File: src/rtl/sram_loader.sv
// sram_loader: UART byte-stream boot loader writing framed words into SRAM port a (optional checksum: SRAM_LOADER_CSUM_EN)
module sram_loader #(
  parameter int          WIDTH      = 16,
  parameter int          DEPTH      = 8192,
  parameter int          ADDR_WIDTH = $clog2(DEPTH),
  parameter logic [7:0]  SYNC_BYTE  = 8'hA5
) (
  input  logic                  rst,
  input  logic                  clk_a,
  input  logic [7:0]            rx_data,
  input  logic                  rx_valid,
  output logic                  rx_ready,
  output logic [ADDR_WIDTH-1:0] sram_addr,
  output logic [WIDTH-1:0]      sram_wdata,
  output logic                  sram_write_en,
  output logic                  cpu_hold,
  output logic                  load_busy,
  output logic                  load_done,
  output logic                  load_err
);
  localparam int NB = WIDTH / 8;
`ifdef SRAM_LOADER_CSUM_EN
  typedef enum logic [2:0] {IDLE, ADDR, LEN, DATA, WRITE, CSUM, DONE} state_t;
  localparam state_t TAIL = CSUM;
  logic [7:0] csum_q, csum_d;
  logic       err_q, err_d;
`else
  typedef enum logic [2:0] {IDLE, ADDR, LEN, DATA, WRITE, DONE} state_t;
  localparam state_t TAIL = DONE;
`endif
  state_t                state_q, state_d;
  logic [7:0]            hi_q, hi_d;
  logic [1:0]            byte_q, byte_d;
  logic [15:0]           cnt_q, cnt_d;
  logic [ADDR_WIDTH-1:0] addr_q, addr_d;
  logic [WIDTH-1:0]      wdata_q, wdata_d;
  logic                  rx_ready_q, we_q, hold_q, busy_q, done_q;
  logic                  fire;
  assign fire          = rx_valid & rx_ready_q;
  assign rx_ready      = rx_ready_q;
  assign sram_addr     = addr_q;
  assign sram_wdata    = wdata_q;
  assign sram_write_en = we_q;
  assign cpu_hold      = hold_q;
  assign load_busy     = busy_q;
  assign load_done     = done_q;
`ifdef SRAM_LOADER_CSUM_EN
  assign load_err      = err_q;
`else
  assign load_err      = 1'b0;
`endif
  // Frame parser: header bytes arrive in pairs (hi then lo), data bytes shift in MSB-first
  always_comb begin
    state_d = state_q;
    hi_d    = hi_q;
    byte_d  = byte_q;
    cnt_d   = cnt_q;
    addr_d  = addr_q;
    wdata_d = wdata_q;
`ifdef SRAM_LOADER_CSUM_EN
    csum_d  = csum_q;
    err_d   = err_q;
    if (fire && (state_q == ADDR || state_q == LEN || state_q == DATA))
      csum_d = csum_q + rx_data;
`endif
    case (state_q)
      IDLE: if (fire && rx_data == SYNC_BYTE) begin
        state_d = ADDR;
        byte_d  = 2'd0;
`ifdef SRAM_LOADER_CSUM_EN
        csum_d  = 8'h00;
        err_d   = 1'b0;
`endif
      end
      ADDR: if (fire) begin
        hi_d    = rx_data;
        byte_d  = byte_q[0] ? 2'd0 : 2'd1;
        addr_d  = byte_q[0] ? ADDR_WIDTH'({hi_q, rx_data}) : addr_q;
        state_d = byte_q[0] ? LEN : ADDR;
      end
      LEN: if (fire) begin
        hi_d    = rx_data;
        byte_d  = byte_q[0] ? 2'd0 : 2'd1;
        cnt_d   = byte_q[0] ? {hi_q, rx_data} : cnt_q;
        state_d = !byte_q[0] ? LEN : ({hi_q, rx_data} == 16'h0000) ? TAIL : DATA;
      end
      DATA: if (fire) begin
        wdata_d = (wdata_q << 8) | WIDTH'(rx_data);
        byte_d  = (byte_q == 2'(NB - 1)) ? 2'd0 : byte_q + 2'd1;
        state_d = (byte_q == 2'(NB - 1)) ? WRITE : DATA;
      end
      WRITE: begin
        addr_d  = (addr_q == ADDR_WIDTH'(DEPTH - 1)) ? '0 : addr_q + ADDR_WIDTH'(1);
        cnt_d   = cnt_q - 16'd1;
        state_d = (cnt_q == 16'd1) ? TAIL : DATA;
      end
`ifdef SRAM_LOADER_CSUM_EN
      CSUM: if (fire) begin
        state_d = (csum_q + rx_data == 8'h00) ? DONE : IDLE;
        err_d   = (csum_q + rx_data != 8'h00);
      end
`endif
      default: state_d = IDLE;
    endcase
  end
  // State, datapath and status outputs registered from the next state
  always_ff @(posedge clk_a or posedge rst) begin
    if (rst) begin
      state_q    <= IDLE;
      hi_q       <= 8'h00;
      byte_q     <= 2'd0;
      cnt_q      <= 16'h0000;
      addr_q     <= '0;
      wdata_q    <= '0;
      rx_ready_q <= 1'b1;
      we_q       <= 1'b0;
      hold_q     <= 1'b0;
      busy_q     <= 1'b0;
      done_q     <= 1'b0;
`ifdef SRAM_LOADER_CSUM_EN
      csum_q     <= 8'h00;
      err_q      <= 1'b0;
`endif
    end else begin
      state_q    <= state_d;
      hi_q       <= hi_d;
      byte_q     <= byte_d;
      cnt_q      <= cnt_d;
      addr_q     <= addr_d;
      wdata_q    <= wdata_d;
      rx_ready_q <= state_d != WRITE;
      we_q       <= state_d == WRITE;
      hold_q     <= state_d != IDLE && state_d != DONE;
      busy_q     <= state_d != IDLE;
      done_q     <= state_d == DONE;
`ifdef SRAM_LOADER_CSUM_EN
      csum_q     <= csum_d;
      err_q      <= err_d;
`endif
    end
  end
endmodule

File: config.mk
export PLATFORM = ihp-sg13g2
export DESIGN_NAME = sram_loader
export DESIGN_NICKNAME = d
export VERILOG_FILES = /design/src/rtl/sram_loader.sv
export SDC_FILE = /design/constraint.sdc
export NUM_CORES = 1
export LEC_CHECK = 0
export ABC_AREA = 1
export BUFFER_PORTS_ARGS = -buffer_cell sg13g2_buf_2
export CORE_MARGIN = 35
export CORE_UTILIZATION = 45
export DETAILED_ROUTE_END_ITERATION = 6
export GPL_TIMING_DRIVEN = 0
export PLACE_DENSITY = 0.66
export SLEW_MARGIN = 20
export SYNTH_ARGS = -nofsm -noshare
export SYNTH_HDL_FRONTEND = slang
export SYNTH_SLANG_ARGS = --single-unit
File: constraint.sdc
create_clock -name clk_a -period 3.8 [get_ports clk_a]
set_clock_uncertainty 0.15 [all_clocks]
set_input_delay 0.76 -clock clk_a [delete_from_list [all_inputs] [get_ports clk_a]]
set_output_delay 0.76 -clock clk_a [all_outputs]
set_load 0.005 [all_outputs]
==> qor.yml, run 1 <==
synthesis:
  ys_types: 25
  avgSynthCellArea_um2: 15.1
  netlist_area_mm2: 0.00572
  synthFlopType: "dfrbpq_1"
  ys_ff_latch: 63
  netlist_instances: 379
  post-synth-top-area-fraction: 0.540
  synth_area_leader_cell: "dfrbpq_1"
  synth_common_cells: "63 x dfrbpq_1, 56 x inv_1, 49 x nand2_1"
  synth_most_common_cell: "dfrbpq_1"
  synth_sequential_area_ratio: 0.540
  ys_warn_count: 1
  synthTopCellsByArea: "dfrbpq_1 54%, nand2_1 6.2%, nor2_1 5.5%, inv_1 5.3%, o21ai_1 4.9%"
  syn_nets: 390
cells_and_area:
  antenna_cells: 0
  area_growth_syn_to_layout_pct: 17.0
  drive_gt1_frac: 0.155
  ff_latch_area_mm2: 0.00309
  multi_input_area_mm2: 0.00221
  fillers: 709
  final_nets: 477
drt:
  dr.pass1.iters: 4
  wl_um: 12600
  postRouteAntennaNets: 0
  wl_per_cell_um: 27.1
  metal4_wirelength_um: 181
  dr_wl_metal3_um: 5700
  wl_metal2_um: 6690
  drc: 0
  via_per_inst: 6.06
  drt_iter0_drc: 134
  vias: 2820
critical_path:
  startpoint: "rx_valid"
  cp-end-kind: "flip-flop"
  cp.arrival_ns: 2.07
  r2r-start: "state_q[1]"
  path_max_fanout: 8
  r2r_cells: 10
  cp-start-kind: "primary input"
  crit_type: "primary input to flip-flop"
  reg2reg_slack_ns: 2.05
  critPathCapture: "sram_addr[6]"
  worstPathRequired_ns: 3.86
  r2r_end: "cnt_q[4]"
global_route:
  antenna_found_initial: 0
  grt_max_degree: 17
  grt_overflow: 0
  grt_pass1_vias: 2936
  grt_util_all_layers: 0.0508
  grt_first_pass_wirelength_um: 19300
power:
  peakVddDrop_mv: 5.09
  p_leak_nw: 382
  power.density_mw_per_mm2: 383
  totalPowerFinal_mw: 2.56
clock_tree:
  hold_buffers: 0
  htreeDepth: 4
  clk_path_buf_depth: 2
  clockRootBuffer: "buf_4"
  cts.sink_count: 63
  cts.clk_slew.worst_paths_ns: 0.03
  cts_tree: "done"
  clkLatencyLatePin_ns: 0.33
  post-cts-setup-buffers: 0
  cts_resized: 0
  cts_buffers: 17
floorplan:
  io_pins: 46
  start_util: 0.464
  die_area_mm2: 0.0334
  die-height_um: 183
  taps: 0
  coreArea_mm2: 0.0123
  fp-row-count: 29
  die_w_um: 183
sta:
  tns_ns: 0
  fmax_mhz: 496
  min_period_ns: 2.02
  rsz0062_at_grt: "no"
  setup_viol: 0
  slew_headroom: 0.872
  drv_fanout: 1
  fin_ws_ns: 1.78
  slew_violations: 0
  worst_pin_slew_ns: 0.322
  finalCritPeriodShare: 0.530
  hold_viol_final: 0
flow_run:
  drv_cap: 0
hold_path:
  hp-class: "flip-flop to flip-flop"
place:
  port_buffers: 44
  preCtsSetupSlack_ns: 1.48
  dpl.hpwl_um: 9910
  place.gp.congestion: 0.493
outcome:
  violations: "max-fanout violations"
  status: "finished with violations"
-- final cells by class --
class / count / share of cell area
Inverter: 56 / 0.0456
Timing Repair Buffer: 68 / 0.0857
Multi-Input combinational cell: 245 / 0.330
Buffer: 14 / 0.0163
Tie cell: 1 / 0.00109
Sequential cell: 63 / 0.461
Clock buffer: 17 / 0.0586
Clock inverter: 1 / 0.000814
-- layout by cell type, fill, tap and decap left out, drive strengths merged --
| cell | n |
|---|---|
| a21o | 1 |
| a21oi | 21 |
| a22oi | 22 |
| and2 | 2 |
| buf | 99 |
| dfrbpq | 63 |
| inv | 57 |
| mux2 | 2 |
| nand2 | 50 |
| nand2b | 8 |
| nand3 | 30 |
| nand3b | 2 |
| nand4 | 6 |
| nor2 | 48 |
| nor2b | 3 |
| nor3 | 9 |
| nor4 | 5 |
| o21ai | 31 |
| tielo | 1 |
| xnor2 | 5 |
-- worst max-delay path, cell delays in order --
cell	delay [ns]
buf_2	0.05
nand2_1	0.11
nor2_1	0.14
inv_1	0.11
nor2_1	0.27
nor2_1	0.15
buf_1	0.12
buf_1	0.15
a22oi_1	0.12
nand2_1	0.08
-- registers in the layout (all words and copies together) (netlist names) --
name	cells
state_q	3
hi_q	8
sram_wdata	16
sram_addr	13
load_done	1
rx_ready	1
cnt_q	16
sram_write_en	1
byte_q	2
cpu_hold	1
load_busy	1
-- kinds of logic (layout without fill, tap and decap cells) --
| family | Yosys count | in the layout | synth area share |
|---|---|---|---|
| AOI/OAI and AO/OA | 75 | 75 | 0.126 |
| xor gates and xnor gates | 5 | 5 | 0.0127 |
| buffers and inverters | 70 | 156 | 0.0724 |
| DFF | 63 | 63 | 0.540 |
| muxes | 2 | 2 | 0.00635 |
| other | 1 | 1 | 0.00127 |
| and+or+nand+nor | 163 | 163 | 0.241 |
-- how the worst min path moves through the flow --
stage | from | endpoint | slack, ns | depth (start not counted)
floorplan | byte_q[1] | rx_ready | 0.1 | 1
global placement | byte_q[1] | rx_ready | 0.14 | 1
detailed placement | byte_q[1] | sram_write_en | 0.13 | 1
CTS | byte_q[1] | sram_write_en | 0.14 | 1
global route | byte_q[1] | sram_write_en | 0.15 | 1
finish | byte_q[1] | rx_ready | 0.14 | 1
-- routing by layer --
metal / share of wire / vias to the layer above / global-route usage
Metal1: - / 1475 / -
Metal2: 0.53 / 1308 / 0.124
Metal3: 0.45 / 35 / 0.0834
Metal4: 0.014 / 2 / 0
Metal5: 0.0021 / - / 0
-- through the flow --
stage          std cells  utilization  hold WS, ns  instance area, µm²
3_3_place_gp         423        0.497        0.138                6120
2_1_floorplan        379            -       0.0998                5720
6_report             465        0.543        0.140                6690
4_1_cts              465        0.543        0.141                6690
3_5_place_dp         447        0.511        0.133                6290
5_1_grt              465        0.543        0.148                6690
-- power breakdown --
part	switching [mW]	total (mW)	internal (mW)
clock network	0.183	0.501	0.317
logic	0.343	0.615	0.272
registers	0.141	1.45	1.31
total	0.667	2.56	1.90
Power figures use the tool's default switching activity.
==> run 2, diff against run 1 <==
- ABC_AREA: 1 -> 0
- PLACE_DENSITY: 0.66 -> 0.69
- clock period: 3.8 -> 1.7 ns (I/O delays scaled with it)
==> run 2 against run 1 <==
The run still ends with max-fanout violations unresolved; die area unchanged; final area up 1.8%; routed wire length up 1.4%; utilization up 0.99 points; sequential power up 120%; critical path depth down 3; setup slack worse by 1.6 ns; sequential cell count unchanged; synthesized area unchanged; synthesized cell count down 15%; largest power group unchanged; combinational power up 120%; register-to-register slack worse by 1.9 ns.
==> qor.yml, run 2 <==
critical_path:
  worstPathBufferInverterCount: 4  # unchanged
  cp.arrival_ns: 1.59  # was 2.07 ns
  reg2reg_slack_ns: 0.15  # was 2.05 ns
  critPathMaxStageDelay_ns: 0.30  # was 0.27 ns
  path_delay_family: "buffers and inverters"  # was simple AND/OR/NAND/NOR gates
  cp-end-kind: "flip-flop"  # unchanged
  worstPathRequired_ns: 1.74  # was 3.86 ns
  crit_type: "flip-flop to flip-flop"  # was primary input to flip-flop
  cp-start-kind: "flip-flop"  # was primary input
  path_cells: "buf_4 -> buf_2 -> nand2b_1 -> nor3_1 -> buf_1 -> buf_1 -> a221oi_1"  # was buf_2 -> nand2_1 -> nor2_1 -> inv_1 -> nor2_1 -> nor2_1 -> buf_1 -> buf_1 -> a22oi_1 -> nand2_1
  cpMostUsedCell: "buf_1"  # was nor2_1
  worst_path_max_delay_cell: "nor3_1"  # was nor2_1
  path_max_fanout: 8  # unchanged
sta:
  rsz0062_at_grt: "no"  # unchanged
  hold-worst-slack_ns: 0.0478  # was 0.140 ns
  tns_ns: 0  # unchanged
  setup_viol: 0  # unchanged
  slew_violations: 0  # unchanged
  hold_viol_final: 0  # unchanged
  min_period_ns: 1.55
  worst_pin_slew_ns: 0.345  # was 0.322 ns
  finalCritPeriodShare: 0.915
  drv_fanout: 1  # unchanged
  fmax_mhz: 643
  slew_headroom: 0.862  # was 0.872
hold_path:
  hp-class: "primary input to flip-flop"  # was flip-flop to flip-flop
clock_tree:
  cts_tree: "done"  # unchanged
  cts.clk_slew.worst_paths_ns: 0.03  # about the same
  clk_path_buf_depth: 2  # unchanged
  cts_buffers: 17  # unchanged
  clkLatencyLatePin_ns: 0.33  # about the same
  clockRootBuffer: "buf_4"  # unchanged
  cts.sink_count: 63  # unchanged
  htreeDepth: 4  # unchanged
drt:
  via_per_inst: 6.63  # was 6.06
  wl_per_cell_um: 30.6  # was 27.1 µm
  postRouteAntennaNets: 0  # unchanged
  drc: 0  # unchanged
  dr.pass1.iters: 4  # unchanged
  wl_um: 12800  # was 12600 µm
  drt_iter0_drc: 148  # was 134
  vias: 2770  # was 2820
place:
  port_buffers: 44  # unchanged
  dpl.hpwl_um: 9910  # about the same
  dpl.cell_count: 391  # was 447
  place.gp.congestion: 0.498  # was 0.493
cells_and_area:
  antenna_cells: 0  # unchanged
  layout_commonest_cell: "dfrbpq_1"  # unchanged
  final_cell_mix: "63 x dfrbpq_1, 59 x buf_2, 28 x inv_1, 27 x buf_1, 24 x o21ai_1"  # was 63 x dfrbpq_1, 57 x inv_1, 49 x nand2_1, 44 x buf_2, 43 x nor2_1
  postLayoutCoreUtil: 0.553  # was 0.543
  fillers: 662  # was 709
  final_nets: 430  # was 477
  area_growth_syn_to_layout_pct: 19.1  # was 17.0%
  ff_latch_area_mm2: 0.00309  # unchanged
  finalNonFillerCells: 418  # was 465
  drive_gt1_frac: 0.220  # was 0.155
  multi_input_area_mm2: 0.00230  # was 0.00221 mm²
floorplan:
  coreArea_mm2: 0.0123  # unchanged
  taps: 0  # unchanged
  fp-row-count: 29  # unchanged
  die_w_um: 183  # unchanged
  start_util: 0.464  # unchanged
  die-height_um: 183  # unchanged
  die_area_mm2: 0.0334  # unchanged
  io_pins: 46  # unchanged
global_route:
  antenna_found_initial: 0  # unchanged
  grt_max_degree: 17  # unchanged
  grt_overflow: 0  # unchanged
  grt_first_pass_wirelength_um: 19300  # about the same
  grt_pass1_vias: 2741  # was 2936
  grt_util_all_layers: 0.0521  # was 0.0508
synthesis:
  syn_nets: 334  # was 390
  avgSynthCellArea_um2: 17.7  # was 15.1 µm²
  netlist_instances: 323  # was 379
  synthTopCellsByArea: "dfrbpq_1 54%, mux2_1 5.4%, a221oi_1 5.1%, o21ai_1 3.8%, a21oi_1 3.6%"  # was dfrbpq_1 54%, nand2_1 6.2%, nor2_1 5.5%, inv_1 5.3%, o21ai_1 4.9%
  ys_ff_latch: 63  # unchanged
  ys_types: 33  # was 25
  synth_most_common_cell: "dfrbpq_1"  # unchanged
  synth_sequential_area_ratio: 0.540  # about the same
  synthFlopType: "dfrbpq_1"  # unchanged
  post-synth-top-area-fraction: 0.540  # about the same
  synth_area_leader_cell: "dfrbpq_1"  # unchanged
  ys_warn_count: 1  # unchanged
  netlist_area_mm2: 0.00572  # unchanged
  synth_common_cells: "63 x dfrbpq_1, 28 x inv_1, 24 x o21ai_1"  # was 63 x dfrbpq_1, 56 x inv_1, 49 x nand2_1
flow_run:
  drv_cap: 0  # unchanged
outcome:
  status: "finished with violations"  # unchanged
  violations: "max-fanout violations"  # unchanged
power:
  totalPowerFinal_mw: 5.65  # was 2.56 mW
  power.density_mw_per_mm2: 829  # was 383 mW/mm²
  p_leak_nw: 387  # was 382 nW
  peakVddDrop_mv: 7.89  # was 5.09 mV
run 2: logic make-up after synthesis:
kind of cell              count (synthesis)  synth area share
DFF                                      63             0.540
and+or+nand+nor                         119             0.195
xor gates and xnor gates                  2           0.00508
AOI/OAI and AO/OA                        77             0.147
muxes                                    17            0.0540
other                                     1           0.00127
buffers and inverters                    44            0.0578
run 2: tightest hold or removal path, stage by stage:
cell,delay (ns)
buf_2,0.07
nand2_1,0.04
o21ai_1,0.04
run 2: power breakdown:
part | switching, mW | internal, mW
clock | 0.396 | 0.709
sequential | 0.320 | 2.89
combinational | 0.681 | 0.646
total | 1.40 | 4.25
run 2: timing repair:
item / 4_1_cts / 5_1_grt
setup endpoints to repair: 12 / 27
resized for setup: 3 / 9
hold buffers: 0 / 0
setup buffers: 0 / 9
pin swaps: 0 / 2
run 2: path summary, 6_finish.rpt:
check	to	from	depth (start not counted)
worst max-delay path	sram_addr[9]	state_q[0]	7
worst min-delay path	hi_q[1]	rx_data[1]	3
worst max register to register	sram_addr[9]	state_q[0]	7
worst min register to register	byte_q[1]	byte_q[1]	1
max in group asynchronous	byte_q[1]	rst	5
min in group asynchronous	cnt_q[13]	rst	4
run 2: per-layer routing:
layer   vias to the layer above  GRT usage  wire length [µm]
Metal5                        -          0                 2
Metal4                        2    0.00143               871
Metal3                      113     0.0875              6110
Metal2                     1263      0.123              5800
Metal1                     1392          -                 -
run 2: final cells by class:
class | instances | area share
buffer | 16 | 0.0261
clock buffer | 17 | 0.0576
clock inverter | 1 | 0.000799
inverter | 28 | 0.0226
multi-input combinational | 215 | 0.338
sequential | 63 | 0.453
tie | 1 | 0.00107
timing repair buffer | 77 | 0.100
run 2: through the flow:
step,worst slack (ns),area [µm²]
2_1_floorplan,0.400,5720
3_3_place_gp,0.117,6120
3_5_place_dp,-0.136,6290
4_1_cts,0.0130,6700
5_1_grt,0.0335,6810
6_report,0.145,6810
==> run 3, diff against run 2 <==
- CORE_MARGIN: 35 -> default
- CORE_UTILIZATION: 45 -> 40
- PLACE_DENSITY: 0.69 -> default
==> run 3 against run 2 <==
The run still ends with max-fanout violations unresolved; sequential cell count is the same; critical path depth is the same; non-clock buffer count shrank 6; global-route usage grew 2.1 points; sequential share of layout area grew 0.44 points; combinational power shrank 3%; hold slack gained 0.0032 ns; fmax shrank 2.3%.
==> qor.yml, run 3 (same netlist as run 2, synthesis figures left out) <==
floorplan:
  taps: 0  # unchanged
  fp-row-count: 31  # was 29
  coreArea_mm2: 0.0139  # was 0.0123 mm²
  die_w_um: 155  # was 183 µm
  die-height_um: 155  # was 183 µm
  start_util: 0.410  # was 0.464
  die_area_mm2: 0.0239  # was 0.0334 mm²
  io_pins: 46  # unchanged
hold_path:
  hp-start: "rx_data[1]"  # unchanged
  hp-class: "primary input to flip-flop"  # unchanged
global_route:
  grt_pass1_vias: 2803  # was 2741
  grt_max_degree: 17  # unchanged
  grt_overflow: 0  # unchanged
  antenna_found_initial: 0  # unchanged
  grt_util_all_layers: 0.0729  # was 0.0521
  grt_first_pass_wirelength_um: 19200  # was 19300 µm
cells_and_area:
  fillers: 823  # was 662
  drive_gt1_frac: 0.214  # was 0.220
  final_cell_mix: "63 x dfrbpq_1, 57 x buf_2, 28 x inv_1, 24 x buf_1, 24 x o21ai_1"  # was 63 x dfrbpq_1, 59 x buf_2, 28 x inv_1, 27 x buf_1, 24 x o21ai_1
  ff_latch_area_mm2: 0.00309  # unchanged
  multi_input_area_mm2: 0.00229  # was 0.00230 mm²
  design_area_mm2: 0.00674  # was 0.00681 mm²
  antenna_cells: 0  # unchanged
  area_growth_syn_to_layout_pct: 18.0  # was 19.1%
  final_nets: 424  # was 430
  layout_commonest_cell: "dfrbpq_1"  # unchanged
place:
  place.gp.congestion: 0.474  # was 0.498
  port_buffers: 44  # unchanged
  preCtsSetupSlack_ns: -0.161  # was -0.136 ns
  post_dp_cell_area_mm2: 0.00629  # about the same
  dpl.hpwl_um: 9400  # was 9910 µm
drt:
  postRouteAntennaNets: 0  # unchanged
  drc: 0  # unchanged
  wl_metal2_um: 6120  # was 5800 µm
  dr.pass1.iters: 4  # unchanged
  vias: 2723  # was 2770
  drt_iter0_drc: 135  # was 148
  wl_um: 12300  # was 12800 µm
  dr_wl_metal3_um: 5560  # was 6110 µm
  metal4_wirelength_um: 578  # was 871 µm
  via_per_inst: 6.61  # was 6.63
  wl_per_cell_um: 29.8  # was 30.6 µm
critical_path:
  r2r-start: "state_q[1]"  # was state_q[0]
  worstPathRequired_ns: 1.76  # was 1.74 ns
  path_max_fanout: 8  # unchanged
  startpoint: "state_q[1]"  # was state_q[0]
  cp-end-kind: "flip-flop"  # unchanged
  crit_type: "flip-flop to flip-flop"  # unchanged
  cp-start-kind: "flip-flop"  # unchanged
  cp.arrival_ns: 1.65  # was 1.59 ns
power:
  p_sw_frac: 0.245  # was 0.247
  power.density_mw_per_mm2: 833  # was 829 mW/mm²
  seqPwrFrac: 0.572  # was 0.569
  totalPowerFinal_mw: 5.62  # was 5.65 mW
  pwr-share-clk: 0.199  # was 0.196
  p_leak_nw: 488  # was 387 nW
  p_sw_mw: 1.38  # was 1.40 mW
  power_frac_comb: 0.229  # was 0.235
  peakVddDrop_mv: 27.6  # was 7.89 mV
  internal_power_mw: 4.24  # was 4.25 mW
sta:
  setup_viol: 0  # unchanged
  finalCritPeriodShare: 0.936  # was 0.915
  fin_ws_ns: 0.109  # was 0.145 ns
  hold_viol_final: 0  # unchanged
  slew_headroom: 0.865  # was 0.862
  worst_pin_slew_ns: 0.338  # was 0.345 ns
  rsz0062_at_grt: "no"  # unchanged
  fmax_mhz: 629  # was 643 MHz
  hold-worst-slack_ns: 0.0510  # was 0.0478 ns
  slew_violations: 0  # unchanged
  min_period_ns: 1.59  # was 1.55 ns
  drv_fanout: 1  # unchanged
outcome:
  status: "finished with violations"  # unchanged
  violations: "max-fanout violations"  # unchanged
clock_tree:
  cts.clk_slew.worst_paths_ns: 0.03  # about the same
  cts_buffers: 17  # unchanged
  cts_tree: "done"  # unchanged
  clkLatencyLatePin_ns: 0.33  # about the same
  hold_buffers: 0  # unchanged
  htreeDepth: 4  # unchanged
  clk_path_buf_depth: 2  # unchanged
  cts.sink_count: 63  # unchanged
  clockRootBuffer: "buf_4"  # unchanged
flow_run:
  drv_cap: 0  # unchanged
-- run 3: changes by cell type in the layout (fill, tap and decap cells not counted), sizes merged --
cell,before,now
buf,110,104
-- run 3: layout make-up --
type	instances	area share
flip-flops and latches	63	0.458
multi-input cells	215	0.340
repair buffers	71	0.0931
clock buffers	17	0.0581
plain buffers	16	0.0264
inverters	28	0.0229
tie cells	1	0.00108
clock inverters	1	0.000807
-- run 3: worst paths after layout --
kind / end / slack, ns / cells past startpoint
max: sram_wdata[5] / 0.11 / 7
min: hi_q[1] / 0.05 / 3
max reg2reg: sram_wdata[5] / 0.11 / 7
min reg2reg: byte_q[1] / 0.14 / 1
max in group asynchronous: sram_wdata[13] / 0.48 / 6
min in group asynchronous: cnt_q[9] / 0.24 / 3
-- run 3: what timing repair did --
action	4_1_cts	5_1_grt
pin swaps	0	2
endpoints found under the setup margin	15	25
resized for setup	4	6
setup buffers	0	4
-- run 3: stage by stage --
stage,std cells,TNS [ns],util
floorplan,323,0,-
detailed placement,390,-1.19,0.451
global placement,367,0,0.439
finish,412,0,0.483
CTS,408,0,0.480
global route,412,0,0.483
-- run 3: power groups by stage --
| stage | Combinational, mW | Sequential [mW] | Clock (mW) |
|---|---|---|---|
| 2_1_floorplan | 0.775 | 3.16 | 0 |
| 3_3_place_gp | 1.21 | 3.22 | 0 |
| 3_5_place_dp | 1.27 | 3.24 | 0 |
| 4_1_cts | 1.28 | 3.22 | 1.14 |
| 5_1_grt | 1.44 | 3.29 | 1.21 |
| 6_report | 1.29 | 3.22 | 1.12 |
-- run 3: routing by layer --
layer | vias up | share of wire | global-route usage
Metal5 | - | 0 | 0
Metal4 | 0 | 0.047 | 0.00441
Metal2 | 1257 | 0.50 | 0.175
Metal3 | 81 | 0.45 | 0.119
Metal1 | 1385 | - | -
-- run 3: critical path, stage by stage, from the launching register on --
cell and delay [ns]:
dfrbpq_1 0.17, buf_4 0.08, buf_2 0.12, nand3b_1 0.17, nor2_2 0.23, buf_8 0.14, buf_1 0.21, mux2_1 0.21
